**config.mk**
```make
export PLATFORM = ihp-sg13g2
export DESIGN_NAME = ship_gun_flat
export DESIGN_NICKNAME = d
export VERILOG_FILES = /design/src/rtl/ship_gun_if.sv /design/src/rtl/ship_gun.sv /design/src/flat_wrapper.sv
export SDC_FILE = /design/constraint.sdc
export NUM_CORES = 1
export LEC_CHECK = 0
export BUFFER_PORTS_ARGS = -buffer_cell sg13g2_buf_2
export CELL_PAD_IN_SITES_DETAIL_PLACEMENT = 1
export CELL_PAD_IN_SITES_GLOBAL_PLACEMENT = 1
export CORE_ASPECT_RATIO = 1.5
export CORE_MARGIN = 17
export CORE_UTILIZATION = 40
export CTS_CLUSTER_DIAMETER = 60
export DETAILED_ROUTE_END_ITERATION = 16
export HOLD_SLACK_MARGIN = 0.06
export PLACE_DENSITY = 0.89
export SLEW_MARGIN = 10
export SYNTH_ARGS = -nofsm -noshare
export SYNTH_HDL_FRONTEND = slang
export SYNTH_SLANG_ARGS = --single-unit
```
**constraint.sdc**
```tcl
create_clock -name i_clk -period 2.37 [get_ports i_clk]
set_input_delay 0.237 -clock i_clk [delete_from_list [all_inputs] [get_ports i_clk]]
set_output_delay 0.237 -clock i_clk [all_outputs]
set_load 0.02 [all_outputs]
```
**src/rtl/ship_gun_if.sv**
```systemverilog
// Control and sprite-box bundle between the player/bullet controller and the draw stage.
// N_BULLETS must match the value given to the ship_gun instance on the other end.
interface ship_gun_if #(
  parameter int N_BULLETS = 4
);
  logic                   i_ani_stb;
  logic                   i_animate;
  logic [7:0]             i_sw;
  logic [11:0]            o_x1;
  logic [11:0]            o_x2;
  logic [11:0]            o_y1;
  logic [11:0]            o_y2;
  logic [12*N_BULLETS-1:0] o_bx1;
  logic [12*N_BULLETS-1:0] o_bx2;
  logic [12*N_BULLETS-1:0] o_by1;
  logic [12*N_BULLETS-1:0] o_by2;
  logic [N_BULLETS-1:0]   o_active;
  logic                   o_firing;
  logic                   o_shot;

  modport master (
    output i_ani_stb, i_animate, i_sw,
    input  o_x1, o_x2, o_y1, o_y2, o_bx1, o_bx2, o_by1, o_by2,
    input  o_active, o_firing, o_shot
  );

  modport slave (
    input  i_ani_stb, i_animate, i_sw,
    output o_x1, o_x2, o_y1, o_y2, o_bx1, o_bx2, o_by1, o_by2,
    output o_active, o_firing, o_shot
  );
endinterface

```
**src/rtl/ship_gun.sv**
```systemverilog
// Player ship with clamped movement and a pool of upward-flying bullets.
// State advances only on animation ticks; box edges are derived combinationally.
module ship_gun #(
  parameter int H_SIZE    = 16,
  parameter int B_SIZE    = 4,
  parameter int IX        = 320,
  parameter int IY        = 400,
  parameter int D_WIDTH   = 640,
  parameter int D_HEIGHT  = 480,
  parameter int N_BULLETS = 4,
  parameter int P_SPEED   = 2,
  parameter int B_SPEED   = 4,
  parameter int COOLDOWN  = 8,
  parameter int AUTO_FIRE = 0
) (
  input logic       i_clk,
  input logic       i_rst_n,
  ship_gun_if.slave bus
);
  localparam int XMIN = H_SIZE;
  localparam int XMAX = D_WIDTH - 1 - H_SIZE;
  localparam int YMIN = H_SIZE;
  localparam int YMAX = D_HEIGHT - 1 - H_SIZE;
  localparam int CW   = $clog2(COOLDOWN + 2);
  localparam int SW   = (N_BULLETS > 1) ? $clog2(N_BULLETS) : 1;

  logic [11:0]          x, y, x_next, y_next;
  logic [11:0]          bx [N_BULLETS];
  logic [11:0]          by [N_BULLETS];
  logic [N_BULLETS-1:0] active;
  logic [CW-1:0]        cooldown;
  logic                 fire_prev;
  logic                 shot;
  logic                 tick, req, free_any, accept;
  logic                 right, left, up, down, fire;
  logic [SW-1:0]        slot;
  logic [11:0]          spawn_by;
  logic                 unused_sw;

  assign tick      = bus.i_animate & bus.i_ani_stb;
  assign right     = bus.i_sw[0];
  assign down      = bus.i_sw[1];
  assign fire      = bus.i_sw[4];
  assign up        = bus.i_sw[6];
  assign left      = bus.i_sw[7];
  assign unused_sw = ^{bus.i_sw[5], bus.i_sw[3:2]};

  // Opposing keys cancel; each axis saturates at its limit rather than overshooting.
  always_comb begin
    x_next = x;
    y_next = y;
    if (right && !left) begin
      if (int'(x) + P_SPEED > XMAX) x_next = 12'(XMAX);
      else                          x_next = x + 12'(P_SPEED);
    end else if (left && !right) begin
      if (int'(x) < XMIN + P_SPEED) x_next = 12'(XMIN);
      else                          x_next = x - 12'(P_SPEED);
    end
    if (down && !up) begin
      if (int'(y) + P_SPEED > YMAX) y_next = 12'(YMAX);
      else                          y_next = y + 12'(P_SPEED);
    end else if (up && !down) begin
      if (int'(y) < YMIN + P_SPEED) y_next = 12'(YMIN);
      else                          y_next = y - 12'(P_SPEED);
    end
  end

  always_comb begin
    free_any = 1'b0;
    slot     = '0;
    for (int k = N_BULLETS - 1; k >= 0; k--) begin
      if (!active[k]) begin
        free_any = 1'b1;
        slot     = SW'(k);
      end
    end
  end

  assign req      = (AUTO_FIRE != 0) ? fire : (fire & ~fire_prev);
  assign accept   = tick & req & (cooldown == '0) & free_any;
  assign spawn_by = y - 12'(H_SIZE + B_SIZE);

  always_ff @(posedge i_clk or negedge i_rst_n) begin
    if (!i_rst_n) begin
      x         <= 12'(IX);
      y         <= 12'(IY);
      cooldown  <= '0;
      fire_prev <= 1'b0;
      shot      <= 1'b0;
    end else begin
      shot <= accept;
      if (tick) begin
        x <= x_next;
        y <= y_next;
        if (AUTO_FIRE == 0) fire_prev <= fire;
        if (accept)                cooldown <= CW'(COOLDOWN);
        else if (cooldown != '0)   cooldown <= cooldown - CW'(1);
      end
    end
  end

  // A bullet never moves on its spawn tick; a retiring one parks at the pre-move player centre.
  always_ff @(posedge i_clk or negedge i_rst_n) begin
    if (!i_rst_n) begin
      for (int k = 0; k < N_BULLETS; k++) begin
        bx[k] <= 12'(IX);
        by[k] <= 12'(IY);
      end
      active <= '0;
    end else if (tick) begin
      for (int k = 0; k < N_BULLETS; k++) begin
        if (accept && slot == SW'(k)) begin
          active[k] <= 1'b1;
          bx[k]     <= x;
          by[k]     <= spawn_by;
        end else if (active[k]) begin
          if (int'(by[k]) < B_SIZE + B_SPEED) begin
            active[k] <= 1'b0;
            bx[k]     <= x;
            by[k]     <= y;
          end else begin
            by[k] <= by[k] - 12'(B_SPEED);
          end
        end
      end
    end
  end

  logic [12*N_BULLETS-1:0] bx1, bx2, by1, by2;

  always_comb begin
    bx1 = '0;
    bx2 = '0;
    by1 = '0;
    by2 = '0;
    for (int k = 0; k < N_BULLETS; k++) begin
      bx1[12*k +: 12] = bx[k] - 12'(B_SIZE);
      bx2[12*k +: 12] = bx[k] + 12'(B_SIZE);
      by1[12*k +: 12] = by[k] - 12'(B_SIZE);
      by2[12*k +: 12] = by[k] + 12'(B_SIZE);
    end
  end

  assign bus.o_x1     = x - 12'(H_SIZE);
  assign bus.o_x2     = x + 12'(H_SIZE);
  assign bus.o_y1     = y - 12'(H_SIZE);
  assign bus.o_y2     = y + 12'(H_SIZE);
  assign bus.o_bx1    = bx1;
  assign bus.o_bx2    = bx2;
  assign bus.o_by1    = by1;
  assign bus.o_by2    = by2;
  assign bus.o_active = active;
  assign bus.o_firing = |active;
  assign bus.o_shot   = shot;
endmodule

```
**src/flat_wrapper.sv**
```systemverilog
// flat-port wrapper written by rule: the top's interface ports become plain ports
module ship_gun_flat 
#(
  parameter int H_SIZE    = 16,
  parameter int B_SIZE    = 4,
  parameter int IX        = 320,
  parameter int IY        = 400,
  parameter int D_WIDTH   = 640,
  parameter int D_HEIGHT  = 480,
  parameter int N_BULLETS = 4,
  parameter int P_SPEED   = 2,
  parameter int B_SPEED   = 4,
  parameter int COOLDOWN  = 8,
  parameter int AUTO_FIRE = 0
)
  (i_clk, i_rst_n, bus_i_ani_stb, bus_i_animate, bus_i_sw, bus_o_x1, bus_o_x2, bus_o_y1, bus_o_y2, bus_o_bx1, bus_o_bx2, bus_o_by1, bus_o_by2, bus_o_active, bus_o_firing, bus_o_shot);
  ship_gun_if #(.N_BULLETS(N_BULLETS)) bus_i ();
  input logic i_clk;
  input logic i_rst_n;
  input wire logic [$bits(bus_i.i_ani_stb)-1:0] bus_i_ani_stb;
  input wire logic [$bits(bus_i.i_animate)-1:0] bus_i_animate;
  input wire logic [$bits(bus_i.i_sw)-1:0] bus_i_sw;
  output wire logic [$bits(bus_i.o_x1)-1:0] bus_o_x1;
  output wire logic [$bits(bus_i.o_x2)-1:0] bus_o_x2;
  output wire logic [$bits(bus_i.o_y1)-1:0] bus_o_y1;
  output wire logic [$bits(bus_i.o_y2)-1:0] bus_o_y2;
  output wire logic [$bits(bus_i.o_bx1)-1:0] bus_o_bx1;
  output wire logic [$bits(bus_i.o_bx2)-1:0] bus_o_bx2;
  output wire logic [$bits(bus_i.o_by1)-1:0] bus_o_by1;
  output wire logic [$bits(bus_i.o_by2)-1:0] bus_o_by2;
  output wire logic [$bits(bus_i.o_active)-1:0] bus_o_active;
  output wire logic [$bits(bus_i.o_firing)-1:0] bus_o_firing;
  output wire logic [$bits(bus_i.o_shot)-1:0] bus_o_shot;
  assign bus_i.i_ani_stb = bus_i_ani_stb;
  assign bus_i.i_animate = bus_i_animate;
  assign bus_i.i_sw = bus_i_sw;
  assign bus_o_x1 = bus_i.o_x1;
  assign bus_o_x2 = bus_i.o_x2;
  assign bus_o_y1 = bus_i.o_y1;
  assign bus_o_y2 = bus_i.o_y2;
  assign bus_o_bx1 = bus_i.o_bx1;
  assign bus_o_bx2 = bus_i.o_bx2;
  assign bus_o_by1 = bus_i.o_by1;
  assign bus_o_by2 = bus_i.o_by2;
  assign bus_o_active = bus_i.o_active;
  assign bus_o_firing = bus_i.o_firing;
  assign bus_o_shot = bus_i.o_shot;
  ship_gun #(.H_SIZE(H_SIZE), .B_SIZE(B_SIZE), .IX(IX), .IY(IY), .D_WIDTH(D_WIDTH), .D_HEIGHT(D_HEIGHT), .N_BULLETS(N_BULLETS), .P_SPEED(P_SPEED), .B_SPEED(B_SPEED), .COOLDOWN(COOLDOWN), .AUTO_FIRE(AUTO_FIRE)) u_core (.i_clk(i_clk), .i_rst_n(i_rst_n), .bus(bus_i));
endmodule
```
==> summary.txt, run 1 <==
CP startpoint kind -> flip-flop
Power density of the placed cells -> 557 nW/um2
Initial Utilization -> 40.7%
Sequence of cells on the critical path -> buf_1 > nand2_1 > nor4_1 > nand3_1 > xnor2_1 > buf_2
Buffers from clock root to sink, at most -> 3
DR vias -> 9,812
Share of the synthesized area in compound gates (AO/OA/AOI/OAI) -> 12.3%
Fraction of final layout cells with drive strength greater than 1 -> 22.9%
Count of different cell masters after synthesis -> 36
Vias in the first global route -> 9,794
Ratio of final minimum period to clock period -> 87.8%
Total length of routed wires -> 50,700 um
Largest net degree at the start of global routing -> 17
Violations in the final reports -> fanout limit
Area share of the leading cell type in the synthesized netlist -> 35.0%
Post-synthesis cell count -> 1,281
Area taken by flip-flops and latches -> 6370 um2
Result of the run -> complete, but fails checks
Number of DRC markers in iteration 0 -> 782
Floorplan Core Area -> 44,700 um2
Footprint of the multi-input gates -> 9750 um2
Tap Count -> 0
Maximum resistive drop on vdd -> 0.00485 V
Cell Count Post-Placement -> 1,421
Delay-heaviest family, CP -> simple AND/OR/NAND/NOR gates
Routed vias/inst -> 6.66
Multiplexer share of the synthesized area -> 6.89%
Main combinational cell family by area after synthesis -> simple AND/OR/NAND/NOR gates
Layout overhead on the synthesized area -> 15.2%
FMAX -> 480 MHz
Crit path capture type -> primary output
DRT antenna net count -> 0
Number of remaining DRC errors -> 0
Worst slew margin relative to its limit -> 82.7%
Die Wd -> 208 um
Static Leak -> 1460 nW
Root Driver -> buf_8
Net count of the finished layout -> 1,485
Setup TNS -> 0 ns
Postcts setup bufs -> 0
Minimum hold slack -> 0.0880 ns
Highest cell delay on the worst timing path -> 0.39 ns
Fill cell count -> 3,184
Number of storage elements in the synthesis netlist -> 130
Final number of max-transition violations -> 0
Critical path peak fanout -> 8
CP arrival -> 1.84 ns
Min-delay worst type -> in -> reg
Count of port buffers added during placement -> 254
Total power draw -> 11.7 mW
GPL Wtd Cong -> 0.548
Number of clock sinks seen by CTS -> 130
Dpl hpwl -> 39,300 um
Global-route wire length before repair -> 75,000 um
CTS tree -> built
Startpoint-to-endpoint class of the critical path -> reg -> out
Number of antenna diodes -> 0
Count leader, synth -> buf_1
Required time of the critical path -> 2.13 ns
Netlist area before placement -> 18,200 um2
Insertion delay to the later sink of the worst-skew pair -> 0.39 ns
Post-DR wirelength/cell -> 34.4 um
Y dimension of the die -> 295 um
Number of clock buffers inserted by TritonCTS -> 49
Synthesis Warnings -> 1
Tightest Pin Transition -> 0.433 ns
Minimum period implied by the final worst setup slack -> 2.08 ns
Setup violation total in the final timing report -> 0
Biggest area consumer among synthesized cells -> dfrbpq_1
Count of pins on the block boundary -> 258
List of most frequent post-synthesis cells -> buf_1 (165), dfrbpq_1 (130), xnor2_1 (114), nand2_1 (106), o21ai_1 (106)
Post-synthesis area per instance -> 14.2 um2
Top cells by area, synth -> dfrbpq_1 (35%), xnor2_1 (9.1%), mux2_1 (6.9%), buf_1 (6.6%), o21ai_1 (5.3%)
Basic-gate share of the synthesized area counting and, or, nand and nor cells -> 21.6%
Synth Net Count -> 1,293
Share of synthesized area occupied by flip-flops and latches -> 35.0%
Clk slew on worst S/H paths -> 0.03 ns
Final hold violation count -> 0
Primary flip-flop cell chosen by synthesis mapping -> dfrbpq_1
Total routing usage reported by global routing -> 10.8%
Fraction of synthesized cell area in xor and xnor cells -> 12.9%
Congestion Overflow GR -> 0
Count of buffering cells on the critical path with inverters included -> 2
Worst clock skew -> 0.0255 ns
Cell with the largest stage delay on the worst path -> nor4_1
Max-fanout violation count -> 1
Number of iterations in the first detailed-routing pass -> 4
End-of-flow core utilization -> 46.9%
Row count -> 68
Die area -> 61,400 um2
Number of max-capacitance violations reported -> 0
Number of antenna violations at the first check in global routing -> 0
Unrepaired setup endpoints after global routing -> false
H-tree levels -> 5
Finished Layout Cells -> 1,473
[through the flow]
stage / cell area, um2 / setup slack (ns)
final: 20900 / 0.289
after global placement: 19400 / 0.244
after global routing: 20900 / 0.0666
after floorplan: 18200 / 0.982
after CTS: 20900 / 0.110
after detailed placement: 19400 / 0.218
[what timing repair did]
action,in CTS,in global routing
hold buffers,1,0
hold endpoints to repair,1,0
endpoints found under the setup margin,0,1
gates resized for setup,0,1
[kinds of logic after synthesis]
| family | count (synthesis) |
|---|---|
| AO/OA/AOI/OAI | 221 |
| XOR/XNOR | 161 |
| buffers and inverters | 260 |
| flip-flops | 130 |
| multiplexers | 69 |
| AND/OR/NAND/NOR | 440 |
[final cells by class]
| type | count | area share (%) |
|---|---|---|
| Multi-Input combinational cell | 891 | 46.6 |
| Sequential cell | 130 | 30.4 |
| Timing Repair Buffer | 351 | 14.5 |
| Clock buffer | 49 | 7.18 |
| Inverter | 50 | 1.30 |
| Clock inverter | 2 | 0.0520 |
[layer usage]
metal | vias to the layer above | wire length, um | global-route usage (%)
Metal2 | 4776 | 28100 | 29.4
Metal1 | 4704 | - | -
Metal5 | - | 5 | 0
Metal4 | 2 | 2990 | 0.984
Metal3 | 330 | 19700 | 14.3
[state kept, by name, summed over array words and instances (netlist names)]
| name | flops |
|---|---|
| u_core.bus.o_active | 4 |
| u_core.bus.o_shot | 1 |
| u_core.bx | 48 |
| u_core.by | 48 |
| u_core.cooldown | 4 |
| u_core.fire_prev | 1 |
| u_core.x | 12 |
| u_core.y | 12 |
[final timing paths]
check | from | depth (start not counted) | end | slack, ns
max | u_core.x[5] | 6 | bus_o_x2[11] | 0.29
min | bus_i_sw[4] | 2 | u_core.fire_prev | 0.09
max reg2reg | u_core.cooldown[1] | 7 | u_core.bx[4] | 0.31
min reg2reg | u_core.bus.o_active[1] | 2 | u_core.by[31] | 0.32
max in group asynchronous | i_rst_n | 4 | u_core.bx[28] | 1.48
min in group asynchronous | i_rst_n | 1 | u_core.by[18] | 0.17
[power by group]
part | internal, mW | switching [mW]
Sequential | 3.62 | 0.548
Combinational | 1.68 | 2.97
Clock | 2.00 | 0.861
Total | 7.30 | 4.37
[cells in the final DEF, fill, tap and decap left out]
| cell type | instances |
|---|---|
| a21o_1 | 13 |
| a21oi_1 | 45 |
| a21oi_2 | 1 |
| a221oi_1 | 21 |
| a22oi_1 | 35 |
| and2_1 | 15 |
| and3_1 | 4 |
| and3_2 | 1 |
| and4_1 | 4 |
| buf_1 | 91 |
| buf_16 | 16 |
| buf_2 | 257 |
| buf_4 | 2 |
| buf_8 | 33 |
| dfrbpq_1 | 130 |
| dlygate4sd3_1 | 1 |
| inv_1 | 52 |
| mux2_1 | 69 |
| nand2_1 | 106 |
| nand2b_1 | 41 |
| nand3_1 | 50 |
| nand3b_1 | 6 |
| nand4_1 | 14 |
| nor2_1 | 85 |
| nor2_2 | 12 |
| nor2b_1 | 19 |
| nor2b_2 | 3 |
| nor3_1 | 35 |
| nor3_2 | 8 |
| nor4_1 | 14 |
| nor4_2 | 4 |
| o21ai_1 | 106 |
| or2_1 | 12 |
| or3_1 | 4 |
| or4_1 | 3 |
| xnor2_1 | 114 |
| xor2_1 | 47 |
Power figures use the tool's default switching activity.
==> inputs of run 2 (changes only) <==
--- a/config.mk
+++ b/config.mk
@@ -10,11 +10,12 @@
 export CELL_PAD_IN_SITES_GLOBAL_PLACEMENT = 1
 export CORE_ASPECT_RATIO = 1.5
 export CORE_MARGIN = 17
-export CORE_UTILIZATION = 40
+export CORE_UTILIZATION = 39
 export CTS_CLUSTER_DIAMETER = 60
 export DETAILED_ROUTE_END_ITERATION = 16
 export HOLD_SLACK_MARGIN = 0.06
-export PLACE_DENSITY = 0.89
+export PLACE_DENSITY = 0.91
+export REMOVE_ABC_BUFFERS = 1
 export SLEW_MARGIN = 10
 export SYNTH_ARGS = -nofsm -noshare
 export SYNTH_HDL_FRONTEND = slang
==> constraint.sdc (replaced) <==
create_clock -name i_clk -period 1.7 [get_ports i_clk]
set_input_delay 0.17 -clock i_clk [delete_from_list [all_inputs] [get_ports i_clk]]
set_output_delay 0.17 -clock i_clk [all_outputs]
set_load 0.02 [all_outputs]
==> run 2 against run 1 <==
Net effect:
- the flow finishes with violations (fanout limit, setup timing)
- highest routed layer unchanged
- cell area grew 9.6%
- combinational power up 57%
- clock power up 43%
- final cell count increased by 13%
- worst hold slack got worse by 0.0082 ns
- largest cell class unchanged
- via count is 18% higher
- die area is 2.2% higher
- first-iteration DRC count rose by 36%
- setup slack worse by 0.40 ns
==> summary.txt, run 2 (synthesis results as in run 1) <==
Result of the run -> complete, but fails checks
Violations in the final reports -> fanout limit, setup timing
Number of clock sinks seen by CTS -> 130 (unchanged)
CP arrival -> 1.64 ns (-0.20 ns)
Number of iterations in the first detailed-routing pass -> 5 (+1)
Worst reg2reg path depth -> 6 (-1)
Die Wd -> 210 um (+1.1%)
Min-delay worst type -> in -> async
Area after detailed placement -> 19,800 um2 (+2.0%)
Vias in the first global route -> 10,400 (+6.4%)
Static Leak -> 1400 nW (-4.2%)
Count of port buffers added during placement -> 254 (unchanged)
Critical Path End -> bus_o_bx2[47]
H-tree levels -> 5 (unchanged)
Setup violation total in the final timing report -> 19 (+19)
Y dimension of the die -> 298 um (+1.1%)
Leading cell type in the layout, fill and taps excluded -> buf_2
Layout overhead on the synthesized area -> 26.4%
Row count -> 69 (+1.5%)
Initial Utilization -> 39.7% (-1.0 points)
DRT antenna net count -> 0 (unchanged)
Final hold violation count -> 0 (unchanged)
Number of DRC markers in iteration 0 -> 1,061 (+36%)
Registers with the most flip-flops -> u_core.bx x48, u_core.by x48
Global-route wire length before repair -> 84,600 um (+13%)
Count of buffering cells on the critical path with inverters included -> 3 (+1)
Finished Cell Area -> 23,000 um2 (+9.6%)
Crit path capture type -> primary output
Total length of routed wires -> 63,900 um (+26%)
Tap Count -> 0 (unchanged)
CP startpoint kind -> flip-flop
GPL Wtd Cong -> 0.552 (+0.75%)
DR vias -> 11,500 (+18%)
Required time of the critical path -> 1.53 ns (-0.60 ns)
Worst slew margin relative to its limit -> 84.0% (+1.3 points)
Number of max-capacitance violations reported -> 0 (unchanged)
Total routing usage reported by global routing -> 12.0% (+1.2 points)
Post-DR wirelength/cell -> 38.3 um (+11%)
Root Driver -> buf_8
CTS tree -> built
Minimum period implied by the final worst setup slack -> 1.81 ns
Number of logic stages on the critical path including buffering -> 9 (+3)
Number of remaining DRC errors -> 0 (unchanged)
Congestion Overflow GR -> 0 (unchanged)
End of the worst register-to-register path -> u_core.by[35]
Highest cell delay on the worst timing path -> 0.22 ns (-0.17 ns)
Worst clock skew -> 0.0113 ns (-0.0142 ns)
Insertion delay to the later sink of the worst-skew pair -> 0.38 ns (about the same)
Delay-heaviest family, CP -> simple AND/OR/NAND/NOR gates
Cell with the largest stage delay on the worst path -> dfrbpq_2
FMAX -> 553 MHz
Worst flop-to-flop path startpoint -> u_core.y[5]
Maximum resistive drop on vdd -> 0.0199 V (+310%)
Ratio of final minimum period to clock period -> 106%
Largest net degree at the start of global routing -> 17 (unchanged)
Number of antenna violations at the first check in global routing -> 0 (unchanged)
Routed vias/inst -> 6.93 (+4.0%)
Clk slew on worst S/H paths -> 0.03 ns (about the same)
Total power draw -> 17.2 mW (+47%)
Buffers from clock root to sink, at most -> 3 (unchanged)
Floorplan Core Area -> 45,800 um2 (+2.6%)
Startpoint-to-endpoint class of the critical path -> reg -> out
Net count of the finished layout -> 1,679 (+13%)
Max-fanout violation count -> 1 (unchanged)
Timing startpoint of the critical path -> u_core.bx[3]
Commonest non-fill, non-tap cells in the layout -> buf_2 (279), buf_1 (248), xnor2_1 (114), o21ai_1 (106), dfrbpq_1 (100)
Final number of max-transition violations -> 0 (unchanged)
Power density of the placed cells -> 747 nW/um2 (+34%)
Sequence of cells on the critical path -> nand4_1 > buf_2 > buf_8 > nor2_2 > nand2_2 > nor2_2 > nand3_1 > xnor2_1 > buf_2
R2r setup slk -> -0.04 ns (-0.35 ns)
Dpl hpwl -> 40,600 um (+3.1%)
Final worst setup slack -> -0.109 ns (-0.397 ns)
Unrepaired setup endpoints after global routing -> true
Fill cell count -> 3,235 (+1.6%)
Tightest Pin Transition -> 0.400 ns (-0.0333 ns)
Die area -> 62,700 um2 (+2.2%)
Fraction of final layout cells with drive strength greater than 1 -> 28.1% (+5.3 points)
Number of antenna diodes -> 0 (unchanged)
Critical path peak fanout -> 5 (-3)
Count of pins on the block boundary -> 258 (unchanged)
Number of clock buffers inserted by TritonCTS -> 49 (unchanged)
-- run 2: worst min-delay path by stage --
stage | slack, ns | end | depth (start not counted) | start
2_1_floorplan | 0.25 | u_core.x[0] | 1 | bus_i_sw[7]
3_3_place_gp | 0.32 | u_core.fire_prev | 1 | u_core.fire_prev
3_5_place_dp | 0.33 | u_core.by[36] | 1 | u_core.by[36]
4_1_cts | 0.08 | u_core.bx[23] | 1 | i_rst_n
5_1_grt | 0.08 | u_core.bx[23] | 1 | i_rst_n
6_report | 0.08 | u_core.bx[23] | 1 | i_rst_n
-- run 2: stage by stage --
stage,TNS (ns),instances,utilization [%],worst slack (ns),hold slack [ns]
floorplan,-6.17,1071,-,-0.201,0.252
global placement,0,1465,43.2,0.0583,0.319
detailed placement,0,1465,43.2,0.00987,0.329
CTS,-0.129,1583,48.2,-0.0554,0.0787
global route,-4.29,1667,50.1,-0.248,0.0800
finish,-0.864,1667,50.1,-0.109,0.0799
-- run 2: power by group --
part           total (mW)  internal (mW)  switching [mW]
sequential           5.77           5.08           0.688
clock                4.10           2.79            1.30
combinational        7.30           2.65            4.65
total                17.2           10.5            6.64
-- run 2: worst reg2reg max path: stages, from the launching register on --
cell      delay [ns]
dfrbpq_1        0.21
nor2_2          0.14
nand3_1         0.27
nor4_1          0.24
xor2_1          0.39
a22oi_1         0.18
o21ai_1         0.17
-- run 2: final cells by class --
class / count / area, um2 / area share (%)
Clock inverter: 2 / 10.9 / 0.0474
Timing Repair Buffer: 545 / 4690 / 20.4
Multi-Input combinational cell: 891 / 10100 / 43.8
Clock buffer: 49 / 1500 / 6.55
Inverter: 50 / 281 / 1.22
Sequential cell: 130 / 6420 / 28.0
-- run 2: repair_timing --
item / CTS / global route
hold buffers: 2 / 0
resized for setup: 61 / 63
endpoints found under the hold margin: 2 / 0
pin swaps: 29 / 49
setup buffers: 65 / 96
endpoints found under the setup margin: 50 / 77
-- run 2: metal layers --
metal	vias up	part of all wire [%]	GRT usage (%)	wire, um
Metal5	-	0.055	0	35
Metal4	17	11	1.31	6810
Metal3	755	37	15.0	23500
Metal2	5679	52	34.0	33500
Metal1	5096	-	-	-
==> inputs of run 3 (changes only) <==
--- a/config.mk
+++ b/config.mk
@@ -7,14 +7,14 @@
 export LEC_CHECK = 0
 export BUFFER_PORTS_ARGS = -buffer_cell sg13g2_buf_2
 export CELL_PAD_IN_SITES_DETAIL_PLACEMENT = 1
-export CELL_PAD_IN_SITES_GLOBAL_PLACEMENT = 1
+export CELL_PAD_IN_SITES_GLOBAL_PLACEMENT = 2
 export CORE_ASPECT_RATIO = 1.5
 export CORE_MARGIN = 17
-export CORE_UTILIZATION = 39
+export CORE_UTILIZATION = 32
 export CTS_CLUSTER_DIAMETER = 60
 export DETAILED_ROUTE_END_ITERATION = 16
 export HOLD_SLACK_MARGIN = 0.06
-export PLACE_DENSITY = 0.91
+export PLACE_DENSITY = 0.92
 export REMOVE_ABC_BUFFERS = 1
 export SLEW_MARGIN = 10
 export SYNTH_ARGS = -nofsm -noshare
==> run 3 against run 2 <==
Net effect:
- the run ends with fanout limit unresolved
- maximum frequency increased by 10%
- clock-buffer cell count is the same
- via count is 13% lower
- worst hold slack better by 0.12 ns
==> summary.txt, run 3 (synthesis results as in run 1) <==
Crit path capture type -> primary output
Global-route wire length before repair -> 77,900 um (-8.0%)
Worst slew margin relative to its limit -> 85.7% (+1.6 points)
Max-fanout violation count -> 1 (unchanged)
Number of DRC markers in iteration 0 -> 684 (-36%)
Sequence of cells on the critical path -> nand4_1 > nor2_2 > nand2_2 > nor2_2 > nand3_1 > xnor2_1 > buf_2
Insertion delay to the later sink of the worst-skew pair -> 0.29 ns (-0.09 ns)
Violations in the final reports -> fanout limit
CP startpoint kind -> flip-flop
Buffers from clock root to sink, at most -> 3 (unchanged)
Metal2 routed wirelength after detailed routing -> 30,800 um (-8.2%)
Count of port buffers added during placement -> 254 (unchanged)
Total length of routed wires -> 54,000 um (-15%)
Delay-heaviest family, CP -> simple AND/OR/NAND/NOR gates
Row count -> 76 (+10%)
Metal4 layer wire length in the routed design -> 2470 um (-64%)
Initial Utilization -> 32.6% (-7.0 points)
End-of-flow core utilization -> 40.9% (-9.2 points)
GPL Wtd Cong -> 0.519 (-6.0%)
Min-delay worst type -> in -> reg
Number of max-capacitance violations reported -> 0 (unchanged)
Number of iterations in the first detailed-routing pass -> 4 (-1)
Finished Layout Cells -> 1,571 (-5.8%)
Unrepaired setup endpoints after global routing -> true
Vias in the first global route -> 9,919 (-4.8%)
Floorplan Core Area -> 55,700 um2 (+22%)
Required time of the critical path -> 1.53 ns (about the same)
Cell seen most often among critical-path stages -> nor2_2
Layout overhead on the synthesized area -> 25.3%
DR vias -> 10,100 (-13%)
Cell Count Post-Placement -> 1,475 (+0.68%)
CP arrival -> 1.47 ns (-0.17 ns)
Final hold violation count -> 0 (unchanged)
Commonest non-fill, non-tap cells in the layout -> buf_2 (274), buf_1 (162), xnor2_1 (114), dfrbpq_1 (113), o21ai_1 (106)
Startpoint-to-endpoint class of the critical path -> reg -> out
Count of buffering cells on the critical path with inverters included -> 1 (-2)
Critical path peak fanout -> 7 (+2)
Count of pins on the block boundary -> 258 (unchanged)
Largest net degree at the start of global routing -> 17 (unchanged)
Fill cell count -> 3,963 (+23%)
Worst clock skew -> 0.00672 ns (-0.00460 ns)
DRT antenna net count -> 0 (unchanged)
Cell with the largest stage delay on the worst path -> dfrbpq_2
Number of clock buffers inserted by TritonCTS -> 49 (unchanged)
Metal3 routed WL -> 20,800 um (-11%)
Net count of the finished layout -> 1,583 (-5.7%)
FMAX -> 608 MHz (+10%)
Die Wd -> 229 um (+8.7%)
Final number of max-transition violations -> 0 (unchanged)
Dpl hpwl -> 42,000 um (+3.5%)
Number of remaining DRC errors -> 0 (unchanged)
Congestion Overflow GR -> 0 (unchanged)
Result of the run -> complete, but fails checks
Setup violation total in the final timing report -> 0 (-19)
Tightest Pin Transition -> 0.359 ns (-0.0406 ns)
CTS tree -> built
Number of antenna diodes -> 0 (unchanged)
Total routing usage reported by global routing -> 9.16% (-2.8 points)
H-tree levels -> 5 (unchanged)
Die area -> 74,500 um2 (+19%)
Minimum period implied by the final worst setup slack -> 1.64 ns (-0.164 ns)
Root Driver -> buf_16
Registers with the most flip-flops -> u_core.bx x48, u_core.by x48
Post-DR wirelength/cell -> 34.4 um (-10%)
Fraction of final layout cells with drive strength greater than 1 -> 26.5% (-1.6 points)
Number of antenna violations at the first check in global routing -> 0 (unchanged)
Highest cell delay on the worst timing path -> 0.24 ns (+0.02 ns)
Routed vias/inst -> 6.41 (-7.4%)
Leading cell type in the layout, fill and taps excluded -> buf_2
Maximum resistive drop on vdd -> 0.0135 V (-32%)
Tap Count -> 0 (unchanged)
Area taken by flip-flops and latches -> 6400 um2 (-0.37%)
Number of clock sinks seen by CTS -> 130 (unchanged)
Clk slew on worst S/H paths -> 0.02 ns (about the same)
Static Leak -> 2060 nW (+47%)
Power density of the placed cells -> 801 nW/um2 (+7.2%)
Y dimension of the die -> 326 um (+9.2%)
Ratio of final minimum period to clock period -> 96.7% (-9.7 points)
Footprint of the multi-input gates -> 9940 um2 (-1.2%)
run 3: cell count changes in the layout (fill, tap and decap cells not counted), moves of 6 or more:
cell | previous run | this run
buf_1 | 248 | 162
buf_8 | 43 | 6
buf_16 | 16 | 50
dfrbpq_1 | 100 | 113
dfrbpq_2 | 30 | 17
nand2_1 | 84 | 94
nand2_2 | 22 | 12
nor2_1 | 65 | 71
nor2_2 | 32 | 26
run 3: cell type report:
| type | instances | share of cell area (%) |
|---|---|---|
| multi-input cells | 891 | 43.6 |
| flip-flops and latches | 130 | 28.1 |
| repair buffers | 449 | 17.3 |
| clock buffers | 49 | 9.76 |
| inverters | 50 | 1.19 |
| clock inverters | 2 | 0.0478 |
run 3: repair_timing:
| action | in CTS | in global routing |
|---|---|---|
| gates resized for setup | 18 | 43 |
| hold endpoints to repair | 2 | 0 |
| hold buffers | 2 | 0 |
| endpoints found under the setup margin | 35 | 55 |
| pin swaps | 8 | 19 |
| setup buffers | 14 | 29 |
| cloned | 0 | 0 |
run 3: worst min-delay path, cell delays in order:
cell and delay, ns:
buf_2 0.08, nand2b_1 0.08, o21ai_1 0.06, o21ai_1 0.04
run 3: power breakdown:
group	switching (mW)	internal, mW
Sequential	0.668	5.07
Clock	1.46	4.17
Combinational	4.37	2.51
run 3: path summary, 6_finish.rpt:
| check | cells after the start | end | startpoint | slack (ns) |
|---|---|---|---|---|
| setup / recovery | 7 | bus_o_bx2[23] | u_core.bx[28] | 0.06 |
| hold / removal | 4 | u_core.x[0] | bus_i_sw[0] | 0.20 |
| setup reg to reg | 7 | u_core.bx[39] | u_core.by[39] | 0.16 |
| hold reg to reg | 2 | u_core.by[27] | u_core.by[27] | 0.32 |
| max in group asynchronous | 3 | u_core.by[4] | i_rst_n | 0.92 |
| min in group asynchronous | 2 | u_core.bx[47] | i_rst_n | 0.37 |
run 3: routing by layer:
layer | track usage [%] | part of all wire [%] | vias to the layer above
Metal1 | - | - | 4914
Metal2 | 25.1 | 57 | 4839
Metal3 | 12.4 | 38 | 324
Metal4 | 0.319 | 4.6 | 0
Metal5 | 0 | 0 | -
run 3: per-stage QoR:
| step | worst slack [ns] | hold WS, ns | instance area (um2) | TNS, ns | power (mW) |
|---|---|---|---|---|---|
| after CTS | -0.0413 | 0.167 | 22400 | -0.0413 | 18.2 |
| final | 0.0554 | 0.196 | 22800 | 0 | 18.3 |
| after global placement | -0.0635 | 0.316 | 19900 | -0.564 | 12.3 |
| after detailed placement | -0.0744 | 0.317 | 19900 | -0.659 | 12.5 |
| after global routing | -0.106 | 0.183 | 22800 | -0.432 | 19.1 |
| after floorplan | -0.201 | 0.252 | 16400 | -6.17 | 9.36 |
